===== config.mk =====
export PLATFORM = asap7
export DESIGN_NAME = mem_arbiter
export DESIGN_NICKNAME = d
export VERILOG_FILES = /design/src/rtl/mem_arbiter.sv
export SDC_FILE = /design/constraint.sdc
export NUM_CORES = 1
export LEC_CHECK = 0
export BUFFER_PORTS_ARGS = -buffer_cell BUFx2_ASAP7_75t_R
export CORE_ASPECT_RATIO = 1.2
export CORE_MARGIN = 1
export CORE_UTILIZATION = 31
export CORNER = BC
export DETAILED_ROUTE_END_ITERATION = 8
export PLACE_DENSITY = 0.67
export SETUP_SLACK_MARGIN = 15.0
export SYNTH_ARGS = -nofsm -noshare
export SYNTH_HDL_FRONTEND = slang
export SYNTH_SLANG_ARGS = --single-unit
export TNS_END_PERCENT = 5

===== constraint.sdc =====
# times in ps, capacitances in fF
create_clock -name CLK -period 180 [get_ports CLK]
set_clock_uncertainty 15 [all_clocks]
set_input_delay 45 -clock CLK [delete_from_list [all_inputs] [get_ports CLK]]
set_output_delay 45 -clock CLK [all_outputs]
set_load 2 [all_outputs]

===== src/rtl/mem_arbiter.sv =====
// Shares one RAM port between instruction fetch and data access.
// Data has priority; a starvation counter forces a fetch grant after STARVE_MAX data grants.
module mem_arbiter #(
    parameter int ADDR_W     = 32,
    parameter int DATA_W     = 32,
    parameter int STARVE_MAX = 4
) (
    input  logic              CLK,
    input  logic              nRST,
    input  logic              iREN,
    input  logic [ADDR_W-1:0] iaddr,
    output logic [DATA_W-1:0] iload,
    output logic              iwait,
    input  logic              dREN,
    input  logic              dWEN,
    input  logic [ADDR_W-1:0] daddr,
    input  logic [DATA_W-1:0] dstore,
    output logic [DATA_W-1:0] dload,
    output logic              dwait,
    output logic              ramREN,
    output logic              ramWEN,
    output logic [ADDR_W-1:0] ramaddr,
    output logic [DATA_W-1:0] ramstore,
    input  logic [DATA_W-1:0] ramload,
    input  logic              ram_ready,
    input  logic              ram_error,
    output logic              err_flag
);

    localparam int CNT_W = $clog2(STARVE_MAX + 1);
    localparam logic [CNT_W-1:0] STARVE_LIM = CNT_W'(STARVE_MAX);
    localparam logic [CNT_W-1:0] CNT_ONE    = CNT_W'(1);
    localparam logic [CNT_W-1:0] CNT_ZERO   = {CNT_W{1'b0}};

    typedef enum logic [1:0] {
        IDLE = 2'd0,
        IACC = 2'd1,
        DACC = 2'd2
    } state_t;

    state_t             state_r;
    state_t             state_s;
    logic [CNT_W-1:0]   starve_cnt_r;
    logic [CNT_W-1:0]   starve_cnt_s;
    logic [ADDR_W-1:0]  addr_r;
    logic [DATA_W-1:0]  store_r;
    logic               op_wr_r;
    logic               err_flag_r;
    logic               d_req_s;
    logic               grant_d_s;
    logic               grant_i_s;
    logic               done_s;

    // Arbitration, starvation bookkeeping and next-state selection
    always_comb begin
        d_req_s      = dREN | dWEN;
        grant_d_s    = 1'b0;
        grant_i_s    = 1'b0;
        done_s       = 1'b0;
        state_s      = state_r;
        starve_cnt_s = starve_cnt_r;
        case (state_r)
            IDLE: begin
                // A saturated counter hands the port to a pending fetch even if data is asking
                if (d_req_s && ((starve_cnt_r < STARVE_LIM) || !iREN)) begin
                    grant_d_s = 1'b1;
                    state_s   = DACC;
                    if (!iREN) begin
                        starve_cnt_s = CNT_ZERO;
                    end else if (starve_cnt_r < STARVE_LIM) begin
                        starve_cnt_s = starve_cnt_r + CNT_ONE;
                    end else begin
                        starve_cnt_s = starve_cnt_r;
                    end
                end else if (iREN) begin
                    grant_i_s    = 1'b1;
                    state_s      = IACC;
                    starve_cnt_s = CNT_ZERO;
                end else begin
                    state_s = IDLE;
                end
            end
            IACC, DACC: begin
                if (ram_ready) begin
                    done_s  = 1'b1;
                    state_s = IDLE;
                end else begin
                    state_s = state_r;
                end
            end
            default: begin
                state_s = IDLE;
            end
        endcase
    end

    // State, counter, sticky error and latched request registers
    always_ff @(posedge CLK or negedge nRST) begin
        if (!nRST) begin
            state_r      <= IDLE;
            starve_cnt_r <= CNT_ZERO;
            addr_r       <= {ADDR_W{1'b0}};
            store_r      <= {DATA_W{1'b0}};
            op_wr_r      <= 1'b0;
            err_flag_r   <= 1'b0;
        end else begin
            state_r      <= state_s;
            starve_cnt_r <= starve_cnt_s;
            err_flag_r   <= err_flag_r | (done_s & ram_error);
            if (grant_d_s) begin
                addr_r  <= daddr;
                store_r <= dstore;
                op_wr_r <= dWEN;
            end else if (grant_i_s) begin
                addr_r  <= iaddr;
            end
        end
    end

    // Completion handshake: only the owner sees wait drop, and only while ram_ready is high
    always_comb begin
        iwait = 1'b1;
        dwait = 1'b1;
        iload = {DATA_W{1'b0}};
        dload = {DATA_W{1'b0}};
        case (state_r)
            IACC: begin
                if (ram_ready) begin
                    iwait = 1'b0;
                    iload = ram_error ? {DATA_W{1'b0}} : ramload;
                end else begin
                    iwait = 1'b1;
                end
            end
            DACC: begin
                if (ram_ready) begin
                    dwait = 1'b0;
                    dload = (ram_error || op_wr_r) ? {DATA_W{1'b0}} : ramload;
                end else begin
                    dwait = 1'b1;
                end
            end
            default: begin
                iwait = 1'b1;
                dwait = 1'b1;
            end
        endcase
    end

    // RAM side is a pure function of registered state so requester changes never leak through
    assign ramREN   = (state_r == IACC) || ((state_r == DACC) && !op_wr_r);
    assign ramWEN   = (state_r == DACC) && op_wr_r;
    assign ramaddr  = addr_r;
    assign ramstore = store_r;
    assign err_flag = err_flag_r;

endmodule


==> results.sh, run 1 <==
export IMPL_cts_buffers=9
export IMPL_grt_setup_unrepaired="true"
export IMPL_p_seq_share_pct=28.5
export IMPL_track_usage_pct=8.33
export IMPL_netlist_area_um2=65.9
export IMPL_yosys_area_share_adder_pct=0
export IMPL_io_buffers=267
export IMPL_syn_inst=516
export IMPL_path_class="reg -> out"
export IMPL_slew_headroom_pct=70.9
export IMPL_max_freq_mhz=3960
export IMPL_slew_violations=0
export IMPL_required_ps=120
export IMPL_worstSetupStartpointType="flip-flop"
export IMPL_n_antenna_cell=0
export IMPL_endpoint="dload[18]"
export IMPL_ys_top_cells_by_count="INVx1 (107), DFFASRHQNx1 (71), AND2x2 (67)"
export IMPL_yosysTopAreaCell="DFFASRHQNx1"
export IMPL_nNetsFinal=988
export IMPL_core_um2=208
export IMPL_areaGrowthSynthToFinish_pct=46.4
export IMPL_yosysSeqAreaShare_pct=40.8
export IMPL_top_usage_layer="M2"
export IMPL_ant_nets=0
export IMPL_drtPass1Iterations=4
export IMPL_grt_m4_usage_pct=3.49
export IMPL_start_util_pct=31.7
export IMPL_power_switching_mw=1.47
export IMPL_dp_hpwl_mm=1.49
export IMPL_peakVddDrop_mv=7.20
export IMPL_synthTopCellsByArea="DFFASRHQNx1 (41%), AOI21x1 (12%), OA211x2 (12%), AND2x2 (8.9%), INVx1 (7.1%)"
export IMPL_layout_drive_gt1_share_pct=57.5
export IMPL_max_stage_delay_ps=44
export IMPL_clockBufferDepth=2
export IMPL_fp_dieArea_um2=275
export IMPL_max_cap_violations=0
export IMPL_yosys_warnings=1
export IMPL_grt_max_degree=50
export IMPL_layout_min_cycle_time_ps=252
export IMPL_r2r_end="ramstore[16]"
export IMPL_end_kind="output port"
export IMPL_synth_compound_area_share_pct=29.4
export IMPL_final_cells=974
export IMPL_grt_pass1_wl_mm=2.90
export IMPL_grt_pass1_vias=5837
export IMPL_synth_cell_type_count=23
export IMPL_hold_viol_final=0
export IMPL_clock_sinks=71
export IMPL_ys_flop_type="DFFASRHQNx1"
export IMPL_die_x_um=15.3
export IMPL_violations="setup timing"
export IMPL_drc_errors=0
export IMPL_clock_latency_ps=47
export IMPL_place_area_um2=91.7
export IMPL_regArea_um2=26.9
export IMPL_routed_via_count=6060
export IMPL_reg2reg_from="state_r[0]"
export IMPL_hold_path_class="in -> reg"
export IMPL_path_max_fanout=18
export IMPL_final_cell_area_um2=96.5
export IMPL_syn_avg_cell_area_um2=0.128
export IMPL_synth_comb_area_leader="compound AO/OA/AOI/OAI gates"
export IMPL_place_gp_congestion=0.559
export IMPL_power_mw=3.98
export IMPL_fp_dieH_um=18.0
export IMPL_clk_transition_reported_paths_ps=18
export IMPL_fin_ws_ps=-72.5
export IMPL_synthXorXnorAreaFrac_pct=0.243
export IMPL_power_density_nw_per_um2=41300
export IMPL_startpoint="state_r[1]"
export IMPL_rows=58
export IMPL_wl_per_cell_um=1.97
export IMPL_cts_tree="built"
export IMPL_synthArstFlopShare_pct=100
export IMPL_regToRegSetupSlack_ps=-22
export IMPL_yosysTopAreaCellShare_pct=40.8
export IMPL_critical_path_slowest_cell="DFFASRHQNx1"
export IMPL_ys_ff_latch=71
export IMPL_multi_input_area_um2=30.5
export IMPL_m2_usage_pct=17.5
export IMPL_grt_util_m3_pct=15.7
export IMPL_p_sw_share_pct=37.0
export IMPL_placed_cells=954
export IMPL_internal_power_mw=2.51
export IMPL_critPathArrivalTime_ps=192
export IMPL_wirelength_mm=1.92
export IMPL_combPwrFrac_pct=58.0
export IMPL_cts_htree_levels=3
export IMPL_status="complete, but fails checks"
export IMPL_via_per_inst=6.22
export IMPL_worstPathCellList="INVx1 -> AND5x1 -> BUFx6f -> AND2x2 -> BUFx2"
export IMPL_yosys_cell_count_top_type="INVx1"
export IMPL_io_pins=268
export IMPL_leakagePower_nw=53.4
export IMPL_fillers=1165
export IMPL_grt_overflow=0
export IMPL_synthSimpleGateAreaFrac_pct=16.4
export IMPL_p_clk_share_pct=13.5
export IMPL_setup_viol=135
export IMPL_rr_worst_depth=5
export IMPL_drt_iter0_drc=83
export IMPL_worstHoldStart="iaddr[25]"
export IMPL_worstMarginPinSlew_ps=93.1
export IMPL_root_buffer="BUFx4"
export IMPL_finalCritPeriodShare_pct=140
==> layout by cell type, fill, tap and decap left out, types with 9 or more instances in the layout <==
cell type / instances
BUFx2: 168
BUFx3: 119
INVx1: 100
DFFASRHQNx1: 71
TIEHIx1: 71
AND2x2: 66
OA211x2: 66
AOI21x1: 66
AND4x1: 34
AO21x2: 27
BUFx6f: 15
BUFx4: 9
==> layout make-up <==
cell class / instances / share of cell area (%)
sequential: 71 / 27.9
inverter: 107 / 4.96
timing repair buffer: 305 / 26.4
tie: 71 / 3.22
clock buffer: 16 / 2.40
multi-input combinational: 288 / 31.6
tap: 116 / 3.51
==> registers in the layout (all words and copies together) (netlist names) <==
register and flops:
op_wr_r 1, ramstore 32, ramaddr 32, starve_cnt_r 3, err_flag 1, state_r 2
==> layer usage <==
metal  vias to the layer above  wire length [µm]
M1                        2323                 -
M2                        3090               649
M3                         450               863
M4                         197               215
M5                           0               188
M6                           0                 0
M7                           -                 0
==> critical path, delay by kind of cell (launching register included) <==
family,cells,cell delay [ps]
flip-flops,1,44
AND/OR/NAND/NOR,2,51
buffers and inverters,3,46
==> power by group through the flow <==
| stage | sequential (mW) | combinational [mW] | clock, mW |
|---|---|---|---|
| 6_report | 1.13 | 2.31 | 0.540 |
| 5_1_grt | 1.15 | 2.42 | 0.566 |
| 4_1_cts | 1.13 | 2.29 | 0.548 |
| 3_5_place_dp | 1.15 | 2.15 | 0 |
| 3_3_place_gp | 1.14 | 2.15 | 0 |
| 2_1_floorplan | 1.14 | 1.57 | 0 |
==> worst min path at each step <==
stage / end / slack [ps] / depth (start not counted)
final: ramaddr[25] / 4 / 4
after global routing: ramaddr[27] / 2 / 4
after CTS: ramaddr[25] / 2 / 4
after detailed placement: ramstore[11] / 24 / 1
after global placement: ramstore[11] / 24 / 1
after floorplan: err_flag / 13 / 0
==> kinds of logic (layout without fill, tap and decap cells) <==
logic type | Yosys count | after routing
other | 1 | 71
xor gates and xnor gates | 1 | 1
DFF | 71 | 71
and+or+nand+nor | 116 | 116
buffers and inverters | 156 | 428
AOI/OAI and AO/OA | 171 | 171
==> through the flow <==
| stage | setup slack (ps) | util [%] | hold WS [ps] | setup TNS [ps] |
|---|---|---|---|---|
| 3_3_place_gp | -32.9 | 44.1 | 24.0 | -3046 |
| 6_report | -72.5 | 46.4 | 4.35 | -5727 |
| 3_5_place_dp | -33.3 | 44.1 | 24.3 | -2855 |
| 5_1_grt | -79.3 | 46.4 | 1.82 | -6618 |
| 4_1_cts | -74.2 | 46.1 | 2.48 | -5836 |
| 2_1_floorplan | -18.3 | - | 13.1 | -1207 |
==> what timing repair did <==
| item | CTS | global route |
|---|---|---|
| resized for setup | 105 | 14 |
| endpoints found under the hold margin | 9 | 0 |
| gates cloned | 0 | 1 |
| pin swaps | 67 | 4 |
| setup buffers | 1 | 1 |
| endpoints found under the setup margin | 202 | 202 |
| hold buffers | 1 | 0 |
No activity file was read; power rests on OpenSTA's default activity.
==> run 2, diff against run 1 <==
--- a/config.mk
+++ b/config.mk
@@ -11,6 +11,7 @@
 export CORE_UTILIZATION = 31
 export CORNER = BC
 export DETAILED_ROUTE_END_ITERATION = 8
+export HOLD_SLACK_MARGIN = 8.0
 export PLACE_DENSITY = 0.67
 export SETUP_SLACK_MARGIN = 15.0
 export SYNTH_ARGS = -nofsm -noshare
==> run 2 against run 1 <==
The flow still finishes with violations (setup timing). Hold slack gained 6.2 ps. Routed wire length grew 3.0%. Critical path depth is the same. First-iteration DRC count grew 16%. Global-route usage grew 0.26 points. Sequential share of layout area shrank 1.4 points. Highest routed layer unchanged.
==> results.sh, run 2 (synthesis gave the netlist of run 1 again) <==
export IMPL_leakagePower_nw=56.4
export IMPL_clockBufferDepth=2
export IMPL_slew_headroom_pct=72.1
export IMPL_path_class="reg -> out"
export IMPL_peakVddDrop_mv=7.23
export IMPL_internal_power_mw=2.54
export IMPL_drtPass1Iterations=4
export IMPL_layout_drive_gt1_share_pct=60.8
export IMPL_m2_usage_pct=17.6
export IMPL_power_switching_mw=1.49
export IMPL_nNetsFinal=1055
export IMPL_hold_viol_final=0
export IMPL_routedLengthm2_um=643
export IMPL_areaGrowthSynthToFinish_pct=53.9
export IMPL_core_um2=208
export IMPL_clock_latency_ps=48
export IMPL_root_buffer="BUFx4"
export IMPL_grt_util_m3_pct=16.7
export IMPL_setup_viol=135
export IMPL_fin_ws_ps=-72.5
export IMPL_grt_pass1_vias=6234
export IMPL_place_area_um2=91.7
export IMPL_grt_setup_unrepaired="true"
export IMPL_p_clk_share_pct=13.4
export IMPL_grt_max_degree=50
export IMPL_wl_m3_um=912
export IMPL_fp_dieH_um=18.0
export IMPL_power_density_nw_per_um2=39700
export IMPL_wl_m4_um=234
export IMPL_status="complete, but fails checks"
export IMPL_place_gp_congestion=0.559
export IMPL_worstPathCellList="INVx1 -> AND5x1 -> BUFx6f -> AND2x2 -> BUFx2"
export IMPL_drt_iter0_drc=96
export IMPL_required_ps=120
export IMPL_die_x_um=15.3
export IMPL_max_freq_mhz=3960
export IMPL_path_max_fanout=18
export IMPL_finalCritPeriodShare_pct=140
export IMPL_worstMarginPinSlew_ps=89.1
export IMPL_critPathArrivalTime_ps=192
export IMPL_max_stage_delay_ps=45
export IMPL_drc_errors=0
export IMPL_final_common_cell="BUFx2"
export IMPL_final_cell_mix="BUFx2 (235), BUFx3 (118), INVx1 (98)"
export IMPL_via_per_inst=6.16
export IMPL_rows=58
export IMPL_multi_input_area_um2=30.5
export IMPL_ant_nets=0
export IMPL_combPwrFrac_pct=58.4
export IMPL_p_sw_share_pct=37.0
export IMPL_top_usage_layer="M2"
export IMPL_final_cell_area_um2=101
export IMPL_track_usage_pct=8.59
export IMPL_slew_violations=0
export IMPL_regArea_um2=26.9
export IMPL_hold_path_class="in -> reg"
export IMPL_dp_hpwl_mm=1.49
export IMPL_wirelength_mm=1.97
export IMPL_max_cap_violations=0
export IMPL_cts_buffers=9
export IMPL_worstSetupStartpointType="flip-flop"
export IMPL_wl_per_cell_um=1.90
export IMPL_grt_overflow=0
export IMPL_cts_tree="built"
export IMPL_critical_path_slowest_cell="DFFASRHQNx1"
export IMPL_n_antenna_cell=0
export IMPL_regToRegSetupSlack_ps=-23
export IMPL_grt_m4_usage_pct=3.66
export IMPL_start_util_pct=31.7
export IMPL_io_buffers=267
export IMPL_fp_dieArea_um2=275
export IMPL_io_pins=268
export IMPL_end_kind="output port"
export IMPL_cts_htree_levels=3
export IMPL_fin_tns_setup_ps=-5768
export IMPL_violations="setup timing"
export IMPL_routed_via_count=6410
export IMPL_p_seq_share_pct=28.2
export IMPL_grt_pass1_wl_mm=3.02
export IMPL_clock_sinks=71
export IMPL_clk_transition_reported_paths_ps=18
export IMPL_post_route_util_pct=48.8
export IMPL_fillers=1128
export IMPL_layout_min_cycle_time_ps=252
run 2: timing repair:
action	in CTS	in global routing
setup endpoints to repair	202	202
cloned	0	1
hold buffers	67	1
setup buffers	1	1
pin swaps	67	4
hold endpoints to repair	105	3
resized for setup	105	17
run 2: per-stage QoR:
stage          hold WS [ps]  power, mW  worst slack (ps)  std cells
6_report               10.6       4.03             -72.5       1041
5_1_grt                8.96       4.18             -79.3       1041
4_1_cts                8.90       4.00             -74.2       1038
3_5_place_dp           24.3       3.30             -33.3        954
3_3_place_gp           24.0       3.29             -32.9        954
2_1_floorplan          13.1       2.71             -18.3        586
run 2: cell type report:
type | count | share of cell area [%]
tap | 116 | 3.33
tie | 71 | 3.06
multi-input combinational | 288 | 30.1
inverter | 107 | 4.74
timing repair buffer | 372 | 30.0
sequential | 71 | 26.5
clock buffer | 16 | 2.28
run 2: critical path: cells and delay by family, from the launching register on:
| family | cells | cell delay (ps) |
|---|---|---|
| DFF | 1 | 45 |
| buffers and inverters | 3 | 46 |
| and+or+nand+nor | 2 | 51 |
run 2: final timing paths:
kind	start	to	cells after the start
setup / recovery	state_r[1]	dload[18]	5
hold / removal	ram_ready	state_r[1]	4
setup reg to reg	state_r[0]	ramstore[16]	5
hold reg to reg	ramstore[11]	ramstore[11]	1
max in group asynchronous	nRST	starve_cnt_r[1]	4
min in group asynchronous	nRST	ramstore[12]	4
run 2: power by group through the flow:
stage / Combinational [mW] / Sequential (mW) / Clock (mW)
global route: 2.46 / 1.15 / 0.565
finish: 2.35 / 1.14 / 0.538
floorplan: 1.57 / 1.14 / 0
global placement: 2.15 / 1.14 / 0
CTS: 2.32 / 1.13 / 0.548
detailed placement: 2.15 / 1.15 / 0
run 2: metal layers:
layer / up-vias / share of wire [%]
M7: - / 0
M6: 0 / 0
M5: 0 / 9.3
M4: 196 / 12
M3: 504 / 46
M2: 3253 / 33
M1: 2457 / -
